===== config.mk =====
export PLATFORM = ihp-sg13g2
export DESIGN_NAME = scmp_bus_responder
export DESIGN_NICKNAME = d
export VERILOG_FILES = /design/src/rtl/scmp_bus_responder.sv
export SDC_FILE = /design/constraint.sdc
export NUM_CORES = 1
export LEC_CHECK = 0
export BUFFER_PORTS_ARGS = -buffer_cell sg13g2_buf_2
export CORE_AREA = 17 17 115 118
export CTS_BUF_LIST = sg13g2_buf_4 sg13g2_buf_8
export CTS_CLUSTER_DIAMETER = 200
export DETAILED_ROUTE_END_ITERATION = 10
export DIE_AREA = 0 0 132 135
export PLACE_DENSITY_LB_ADDON = 0.15
export SETUP_SLACK_MARGIN = 0.5
export SYNTH_ARGS = -nofsm -noshare
export SYNTH_HDL_FRONTEND = slang
export SYNTH_SLANG_ARGS = --single-unit

===== constraint.sdc =====
create_clock -name clk -period 3.1 [get_ports clk]
set_clock_uncertainty 0.2 [all_clocks]
set_input_delay 0.62 -clock clk [delete_from_list [all_inputs] [get_ports clk]]
set_output_delay 0.62 -clock clk [all_outputs]
set_load 0.01 [all_outputs]

===== src/rtl/scmp_bus_responder.sv =====
// scmp_bus_responder
// Memory-side responder for the SC/MP external bus. Decodes CPU bus cycles
// (ADS_n / RD_n / WR_n), latches the 16-bit address and cycle flags, serves
// reads from a fixed-latency synchronous memory port and commits writes once
// the write strobe is released. Also records halts and counts instruction fetches.
//
// Ports:
//   clk, rst        clock, asynchronous active-high reset
//   addr[11:0]      CPU address A11:0 (valid while ADS_n low)
//   D_i[7:0]        {H,D,I,R,A15:12} during ADS_n, write data during WR_n
//   ADS_n/RD_n/WR_n active-low bus strobes
//   D_o, D_oe       read data to CPU and its drive enable
//   mem_addr/mem_rd/mem_wr/mem_wdata/mem_rdata  synchronous memory port
//   halt            sticky, set by a claimed cycle carrying H
//   fetch_cnt       claimed cycles carrying I (wrapping)
//   bus_err         one-cycle protocol-violation pulse
module scmp_bus_responder #(
  parameter logic [3:0]  PAGE_MASK  = 4'hF,
  parameter logic [3:0]  PAGE_MATCH = 4'h0,
  parameter int unsigned MEM_LAT    = 1
) (
  input  logic        clk,
  input  logic        rst,
  input  logic [11:0] addr,
  input  logic [7:0]  D_i,
  input  logic        ADS_n,
  input  logic        RD_n,
  input  logic        WR_n,
  output logic [7:0]  D_o,
  output logic        D_oe,
  output logic [15:0] mem_addr,
  output logic        mem_rd,
  output logic        mem_wr,
  output logic [7:0]  mem_wdata,
  input  logic [7:0]  mem_rdata,
  output logic        halt,
  output logic [15:0] fetch_cnt,
  output logic        bus_err
);

  typedef enum logic [2:0] {
    S_IDLE, S_ADDR, S_RDWAIT, S_RDHOLD, S_WRHOLD, S_WRCOMMIT
  } state_t;

  localparam logic [2:0] LAT_LAST = 3'(MEM_LAT);

  state_t      state_q, state_d;
  logic        sel_q, sel_d;
  logic [15:0] addr_q, addr_d;
  logic        rd_q, rd_d;
  logic        wr_q, wr_d;
  logic [7:0]  wdata_q, wdata_d;
  logic [7:0]  dout_q, dout_d;
  logic        oe_q, oe_d;
  logic        halt_q, halt_d;
  logic [15:0] fetch_q, fetch_d;
  logic        err_q, err_d;
  logic [2:0]  lat_q, lat_d;
  logic        both_low;

  // D and R flags carry no meaning for this responder.
  logic unused_flags;
  assign unused_flags = D_i[6] ^ D_i[4];

  always_ff @(posedge clk or posedge rst) begin
    if (rst) begin
      state_q <= S_IDLE;
      sel_q   <= 1'b0;
      addr_q  <= '0;
      rd_q    <= 1'b0;
      wr_q    <= 1'b0;
      wdata_q <= '0;
      dout_q  <= '0;
      oe_q    <= 1'b0;
      halt_q  <= 1'b0;
      fetch_q <= '0;
      err_q   <= 1'b0;
      lat_q   <= '0;
    end else begin
      state_q <= state_d;
      sel_q   <= sel_d;
      addr_q  <= addr_d;
      rd_q    <= rd_d;
      wr_q    <= wr_d;
      wdata_q <= wdata_d;
      dout_q  <= dout_d;
      oe_q    <= oe_d;
      halt_q  <= halt_d;
      fetch_q <= fetch_d;
      err_q   <= err_d;
      lat_q   <= lat_d;
    end
  end

  always_comb begin
    state_d = state_q;
    sel_d   = sel_q;
    addr_d  = addr_q;
    rd_d    = 1'b0;
    wr_d    = 1'b0;
    wdata_d = wdata_q;
    dout_d  = dout_q;
    oe_d    = oe_q;
    halt_d  = halt_q;
    fetch_d = fetch_q;
    lat_d   = lat_q;

    both_low = !RD_n && !WR_n;
    err_d    = both_low || (state_q == S_IDLE && ADS_n && (!RD_n || !WR_n));

    // Strobe collision outranks everything, including a new address strobe.
    if (both_low) begin
      state_d = S_IDLE;
      oe_d    = 1'b0;
    end else if (!ADS_n) begin
      addr_d  = {D_i[3:0], addr};
      sel_d   = (D_i[3:0] & PAGE_MASK) == PAGE_MATCH;
      if (sel_d && D_i[5]) fetch_d = fetch_q + 16'd1;
      if (sel_d && D_i[7]) halt_d = 1'b1;
      oe_d    = 1'b0;
      state_d = S_ADDR;
    end else begin
      unique case (state_q)
        S_ADDR: begin
          if (!sel_q) begin
            state_d = S_IDLE;
          end else if (!RD_n) begin
            rd_d    = 1'b1;
            lat_d   = '0;
            state_d = S_RDWAIT;
          end else if (!WR_n) begin
            wdata_d = D_i;
            state_d = S_WRHOLD;
          end
        end
        S_RDWAIT: begin
          // lat_q counts edges since mem_rd was visible; data is captured
          // MEM_LAT cycles after the request cycle.
          if (lat_q == LAT_LAST) begin
            dout_d  = mem_rdata;
            oe_d    = 1'b1;
            state_d = S_RDHOLD;
          end else begin
            lat_d = lat_q + 3'd1;
          end
        end
        S_RDHOLD: begin
          if (RD_n) begin
            oe_d    = 1'b0;
            state_d = S_IDLE;
          end
        end
        S_WRHOLD: begin
          if (!WR_n) begin
            wdata_d = D_i;
          end else begin
            wr_d    = 1'b1;
            state_d = S_WRCOMMIT;
          end
        end
        S_WRCOMMIT: state_d = S_IDLE;
        default:    state_d = S_IDLE;
      endcase
    end
  end

  assign D_o       = dout_q;
  assign D_oe      = oe_q & ~RD_n;
  assign mem_addr  = addr_q;
  assign mem_rd    = rd_q;
  assign mem_wr    = wr_q;
  assign mem_wdata = wdata_q;
  assign halt      = halt_q;
  assign fetch_cnt = fetch_q;
  assign bus_err   = err_q;

endmodule


# == Word level (Yosys, flattened, before mapping) ==
# Index checks and enable logic that the tools add are counted.
# word_totals
reg_bits,60
in_bits,33
out_inout_bits,53
word_cells,84
# classes
muxes,31
eq_ne,14
n_bitwise,4
reduce_logical,21
n_addsub,2
# op_table
cell,count
$mux W3,11
$mux W8,3
$add A16 B1 Y16 const B,1
$pmux W8 S2,1
$mux W1,13
$ne A4 B4 Y1 const B,3
$pmux W3 S4,1
$reduce_and A3 Y1,3
$ne A2 B2 Y1 const B,4
$reduce_and A4 Y1,2
$eq A3 B1 Y1 const B,2
$eq A3 B2 Y1 const B,2
$ne A6 B6 Y1 const B,1
$pmux W3 S2,1
$reduce_and A6 Y1,1
$logic_and A1 B1 Y1,5
$reduce_and A5 Y1,1
$logic_not A4 Y1,1
$ne A4 B1 Y1 const B,1
$reduce_bool A2 Y1,2
$add A3 B1 Y3 const B,1
$eq A3 B3 Y1 const B,1
$logic_not A3 Y1,1
$not A1 Y1,3
other kinds (5),7

# == Depth between registers and ports, before layout ==
# Gate-level depths: netlist (run 1).
# logic_depth
depth_word,6
mapped_depth,7

# == Worst setup path before layout (run 1) ==
# No wires, ideal clock.
# synth_path
kind,input port to flip-flop
start,input port D_i[1]
end,register fetch_q[11] (netlist: fetch_cnt[11])
slack_ps,1284
cell_stages,7
setup_time_ps,123
path_buffers,2
arrival_ps,1493
cell_sequence,nor4_2 > and4_1 > buf_8 > and3_1 > buf_8 > nand4_1 > xnor2_1
# synth_between
elab_chain_len,3
# synth_lines
element,line_no,text
from (decl),25,"input logic [7:0] D_i,"
$logic_not A4 Y1,117,sel_d = (D_i[3:0] & PAGE_MASK) == PAGE_MATCH;
$logic_and A1 B1 Y1,118,if (sel_d && D_i[5]) fetch_d = fetch_q + 16'd1;
$reduce_and A3 Y1 (no source line),n/a,
to (signal assigned),89,fetch_q <= fetch_d;
to (decl),56,"logic [15:0] fetch_q, fetch_d;"
# No other way between the ends.
# A chain may end at the register's enable or synchronous reset.

# == Final worst setup path (run 1) ==
# Same ends and word-level chain as after synthesis.

==> results of run 1 <==
## power breakdown
| part | switching (mW) | internal (mW) |
|---|---|---|
| sequential | 0.0251 | 1.12 |
| clock | 0.216 | 0.392 |
| combinational | 0.0595 | 0.0744 |
## kinds of logic (layout without fill, tap and decap cells)
group / count (synthesis) / in the layout
XOR/XNOR: 17 / 17
multiplexers: 36 / 36
AO/OA/AOI/OAI: 12 / 12
AND/OR/NAND/NOR: 60 / 60
flip-flops: 60 / 60
buffers and inverters: 13 / 125
## placed cells by master (no fill, tap or decap), drive strengths merged, types with 4 or more instances in the layout
master	count
inv	11
dfrbpq	60
nor3	4
nand3	6
o21ai	4
a21oi	5
mux2	36
buf	114
nand2	12
nand4	6
and2	4
nor2	7
nand2b	6
xnor2	14
and4	4
## flip-flops by register name (all words and copies together) (netlist names)
signal	cells
mem_addr	16
bus_err	1
lat_q	3
oe_q	1
mem_wr	1
mem_rd	1
fetch_cnt	16
mem_wdata	8
D_o	8
state_q	3
halt	1
sel_q	1
## how the worst min path moves through the flow
| stage | to | slack, ns | from |
|---|---|---|---|
| global placement | fetch_cnt[15] | 0.07 | fetch_cnt[15] |
| floorplan | oe_q | 0.08 | oe_q |
| CTS | fetch_cnt[15] | 0.08 | fetch_cnt[15] |
| finish | fetch_cnt[15] | 0.08 | fetch_cnt[15] |
| global route | fetch_cnt[15] | 0.1 | fetch_cnt[15] |
| detailed placement | fetch_cnt[15] | 0.07 | fetch_cnt[15] |
## area by class of cell
type                            count  area, µm²
Clock buffer                       17        392
Fill cell                         465       3720
Inverter                            7       38.1
Timing Repair Buffer               97        858
Multi-Input combinational cell    125       1610
Sequential cell                    60       2940
Clock inverter                      4       21.8
## metrics by stage
stage | power [mW] | cell area, µm² | util | cells | setup slack [ns]
3_5_place_dp | 1.29 | 5440 | 0.568 | 289 | 1.02
2_1_floorplan | 1.22 | 4660 | - | 198 | 1.02
3_3_place_gp | 1.29 | 5440 | 0.568 | 289 | 1.06
4_1_cts | 1.90 | 5860 | 0.611 | 310 | 1.37
5_1_grt | 1.95 | 5860 | 0.611 | 310 | 1.28
6_report | 1.88 | 5860 | 0.611 | 310 | 1.36
## per-layer routing
layer	wire, µm	share of wire
Metal2	4480	0.55
Metal3	3690	0.45
Metal4	21	0.0026
Metal5	0	0
## worst max-delay path, stage by stage
cell	delay, ns
buf_2	0.07
nor4_2	0.21
and4_1	0.32
and3_1	0.26
nand4_1	0.16
xnor2_1	0.12
==> summary.txt, run 1 <==
Worst setup path
  – RR Startpoint: state_q[2]
  – CP required: approximately 3.1 ns
  – Start point of the critical path: D_i[1]
  – Worst Path Arrival: roughly 1.8 ns
  – Reg2reg path depth: 5
  – CP Capture Type: flop
  – Setup CP Type: in -> reg
  – Worst setup path endpoint: fetch_cnt[11]
  – Critical path peak fanout: 8
  – Worst r2r dst: mem_wdata[1]
  – Startpoint Class: input pin
  – Reg2Reg Setup Slack: ~1.7 ns

Yosys
  – Synth area leader: dfrbpq_1
  – Syn_area_per_cell: 23.6 µm²
  – Compound-Gate Fraction of Synth Area: 0.0253
  – Syn Nets: approximately 230
  – Post-synth top flop: dfrbpq_1
  – Largest family of logic cells by synthesized area: multiplexers
  – Seq/Total Area, Yosys: 0.630
  – XOR/XNOR Fraction of Synth Area: 0.0529
  – #FFs+latches synth: 60
  – Synth top area share: 0.630
  – Mapped Area: ~4700 µm²
  – Top post-synthesis cells by area: dfrbpq_1 (63%), mux2_1 (13%), xnor2_1 (4.4%)
  – Cell count after synthesis: 198
  – Simple-Gate Fraction of Synth Area: 0.125
  – Mux cell area share after synthesis: 0.141
  – Most common cell in the netlist: dfrbpq_1
  – Synth unique cells: 29
  – Yosys warns: 1
  – Post-synth top cells: dfrbpq_1 (60), mux2_1 (33), xnor2_1 (14)

Timing
  – Slew at the pin with the worst max-slew slack: roughly 0.25 ns
  – Setup violations, final: 0
  – Setup_tns: 0 ns
  – Pins over their fanout limit: 1
  – Crit path time final: roughly 1.7 ns
  – Fmax achieved: ~570 MHz
  – RSZ-0062 raised after global routing: false
  – Pins Over Slew Limit: 0
  – Fin Hold WS: 0.0823 ns
  – Final Cycle Share: 0.562
  – Final hold viol count: 0
  – Worst slew margin: 0.901

Floorplanning
  – Full die area: ~18,000 µm²
  – I/O pin count: 86
  – Core area: ~9600 µm²
  – Starting density of the core: 0.487
  – Tap Cells: 0
  – Row Count: 26
  – Die W: ~130 µm
  – DIE HEIGHT: 135 µm

CTS
  – Inserted Clock Buffers: 17
  – Cts repair resizes: 0
  – CTS hold repair buffers: 0
  – Clk Tree Root Cell: buf_4
  – CTS clk-pin slew, worst paths: 0.03 ns
  – Setup Fix Bufs, Post-CTS: 0
  – CTS sink count: 60
  – CTS tree: built
  – CTS Buffer Depth: 2
  – Htree depth: 4
  – Clk Latency, worst-skew pair: around 0.33 ns

Global route
  – Initial antenna violation count: 0
  – Metal2 usage in global routing: 0.171
  – GRT Total Usage: 0.0672
  – GRT Metal3 Usage: 0.107
  – Vias in the first global route: about 1,900
  – Largest net degree at the start of global routing: 17
  – Overflow after GRT: 0
  – Global-route wire length before repair: approximately 13 mm
  – Metal4 Track Usage GR: 0
  – GR peak layer: Metal2

Min path
  – Worst min-delay path class: reg -> reg
  – Hold Path Depth: 1

Run status
  – Status: complete, but fails checks
  – Failing checks: fanout limit

Job
  – Maximum Capacitance Violations: 0

Layout
  – Layout Area Growth over Synthesis: 25.6%
  – NumNets Final: roughly 340
  – Share of cells above drive strength 1: 0.352
  – Diode count: 0

Pwr
  – Power density of the placed cells: approximately 320 nW/µm²
  – VDD IR max: between 4 and 5 mV
  – Leakage: ~280 nW

Route
  – Drt first pass iters: 4
  – Via count: 1,749
  – Mean number of vias per cell: ~5.6
  – Total Routed Length: a little over 8 mm
  – Drt drc: 0
  – Routed len/inst: ~26 µm
  – Initial DRC count: 103
  – Antenna-violating nets left: 0

Placement
  – Gpl congestion: between 0.5 and 0.6
  – Detailed placement HPWL: roughly 6.4 mm
  – # port buffers: 85
No activity file was read; power rests on OpenSTA's default activity.
==> inputs of run 2 (changes only) <==
clock period = 1.66 ns   (was 3.1 ns; I/O delays follow)
==> run 2 against run 1 <==
Effect of this change: the flow still finishes with violations (fanout limit); utilization increased by 17 points; die area unchanged; first-iteration DRC count increased by 80%; total power increased by 100%; routed wire length increased by 33%; critical path depth unchanged; largest power group unchanged; highest routed layer unchanged.
==> summary.txt, run 2 (same netlist as run 1, synthesis figures left out) <==
Run status
  – Status: complete, but fails checks
  – Failing checks: fanout limit

Floorplanning
  – Core area: 9580 µm² (unchanged)
  – DIE HEIGHT: 135 µm (unchanged)
  – Die W: 132 µm (unchanged)
  – Tap Cells: 0 (unchanged)
  – Row Count: 26 (unchanged)
  – I/O pin count: 86 (unchanged)
  – Full die area: 17,800 µm² (unchanged)
  – Starting density of the core: 0.487 (unchanged)

Route
  – DRT Metal2 WL: 6.68 mm (+49%)
  – Drt drc: 0 (unchanged)
  – Metal4 routed WL: 173 µm (+720%)
  – Via count: 2,218 (+27%)
  – Antenna-violating nets left: 0 (unchanged)
  – Total Routed Length: 10.9 mm (+33%)
  – Drt first pass iters: 4 (unchanged)
  – Mean number of vias per cell: 5.42 (-3.9%)
  – Metal3 WL post-DR: 4.07 mm (+10%)
  – Initial DRC count: 185 (+80%)
  – Routed len/inst: 26.7 µm (+0.96%)

Worst setup path
  – CP required: 1.67 ns (-1.44 ns)
  – Critical path peak fanout: 8 (unchanged)
  – Startpoint Class: input pin
  – WP buf/inv: 1 (unchanged)
  – Setup CP Type: in -> reg
  – CP Capture Type: flop
  – Max incr delay on CP: 0.22 ns (-0.10 ns)
  – Crit path max-delay cell type: and4_1
  – CP Cell Sequence: buf_16 -> nor4_2 -> and4_1 -> and3_2 -> nand4_1 -> xnor2_1
  – CP top delay family: simple AND/OR/NAND/NOR gates
  – Reg2Reg Setup Slack: 0.44 ns (-1.22 ns)
  – Worst Path Arrival: 1.26 ns (-0.49 ns)

Global route
  – Largest net degree at the start of global routing: 17 (unchanged)
  – Overflow after GRT: 0 (unchanged)
  – Vias in the first global route: 2,148 (+13%)
  – GRT Total Usage: 0.0754 (+0.00824)
  – Global-route wire length before repair: 14.7 mm (+16%)
  – Initial antenna violation count: 0 (unchanged)

Pwr
  – Int Power: 3.14 mW (+98%)
  – Sequential share of power: 0.567 (-0.039)
  – Total power: 3.80 mW (+100%)
  – Leakage: 219 nW (-21%)
  – Clock power share: 0.320 (-0.003)
  – Total net switching power: 0.666 mW (+120%)
  – Sw Share: 0.175 (+0.0156)
  – Combinational power share: 0.113 (+0.042)
  – Power density of the placed cells: 507 nW/µm² (+58%)
  – VDD IR max: 4.11 mV (-6.5%)

Timing
  – Final hold viol count: 0 (unchanged)
  – Fmax achieved: roughly 800 MHz
  – Setup_tns: 0 ns (unchanged)
  – Crit path time final: ~1.2 ns
  – Final worst slack: 0.412 ns (-0.947 ns)
  – RSZ-0062 raised after global routing: true
  – Final Cycle Share: 0.752
  – Worst slew margin: 0.910 (+0.00864)
  – Fin Hold WS: 0.0150 ns (-0.0674 ns)
  – Slew at the pin with the worst max-slew slack: 0.227 ns (-0.0217 ns)
  – Pins Over Slew Limit: 0 (unchanged)
  – Setup violations, final: 0 (unchanged)
  – Pins over their fanout limit: 1 (unchanged)

Layout
  – Share of cells above drive strength 1: 0.438 (+0.0860)
  – Layout Cells excl Fill: 409 (+32%)
  – Fin util: 0.784 (+0.172)
  – Diode count: 0 (unchanged)
  – Commonest non-fill, non-tap cell in the layout: buf_2
  – Layout Area Growth over Synthesis: 61.0%
  – NumNets Final: 429 (+26%)
  – FILL cells: 330 (-29%)
  – Final instance area: 7510 µm² (+28%)
  – Commonest non-fill, non-tap cells in the layout: buf_2 (63), buf_1 (59), buf_8 (47)

Placement
  – Post-Place Cells: 296 (+2.4%)
  – Gpl congestion: 0.494 (-2.1%)
  – Worst slack, placed: 0.0480 ns (-0.973 ns)
  – Detailed placement HPWL: 6.55 mm (+1.9%)
  – # port buffers: 85 (unchanged)
  – Area after DPL: 5540 µm² (+1.8%)

Job
  – Maximum Capacitance Violations: 0 (unchanged)

CTS
  – Clk Tree Root Cell: buf_4
  – CTS clk-pin slew, worst paths: 0.03 ns (about the same)
  – CTS tree: built
  – Inserted Clock Buffers: 17 (unchanged)
  – CTS Buffer Depth: 2 (unchanged)
  – Htree depth: 4 (unchanged)
  – CTS sink count: 60 (unchanged)
  – Clk Latency, worst-skew pair: 0.33 ns (about the same)

Min path
  – Worst min-delay path class: in -> reg
## run 2: timing repair
item / 4_1_cts / 5_1_grt
setup endpoints to repair: 48 / 81
resized for setup: 38 / 55
pin swaps: 13 / 14
hold endpoints to repair: 26 / 3
setup buffers: 26 / 29
hold buffers: 24 / 2
## run 2: power groups by stage
stage	Combinational [mW]	Sequential [mW]	Clock, mW
finish	0.430	2.16	1.22
detailed placement	0.261	2.15	0
CTS	0.337	2.13	1.22
global placement	0.259	2.15	0
global route	0.460	2.17	1.30
floorplan	0.116	2.16	0
## run 2: final timing paths
check                      cells past startpoint          from             to
min in group asynchronous                      2           rst         D_o[2]
setup / recovery                               6        D_i[2]  fetch_cnt[15]
hold / removal                                 2         ADS_n         mem_wr
setup reg to reg                               4  fetch_cnt[2]  fetch_cnt[15]
hold reg to reg                                1          halt           halt
max in group asynchronous                      4           rst   fetch_cnt[6]
## run 2: final cells by class
type                    count  area [µm²]  area share
flip-flops and latches     60        3010       0.401
repair buffers            185        2300       0.307
multi-input cells         125        1670       0.223
clock buffers              17         392      0.0522
clock inverters            15        81.6      0.0109
inverters                   7        47.2     0.00628
## run 2: layer usage
layer / GRT usage / part of all wire / vias to the layer above
Metal1: - / - / 1148
Metal2: 0.206 / 0.61 / 1024
Metal3: 0.110 / 0.37 / 46
Metal4: 0 / 0.016 / 0
Metal5: 0 / 0 / -
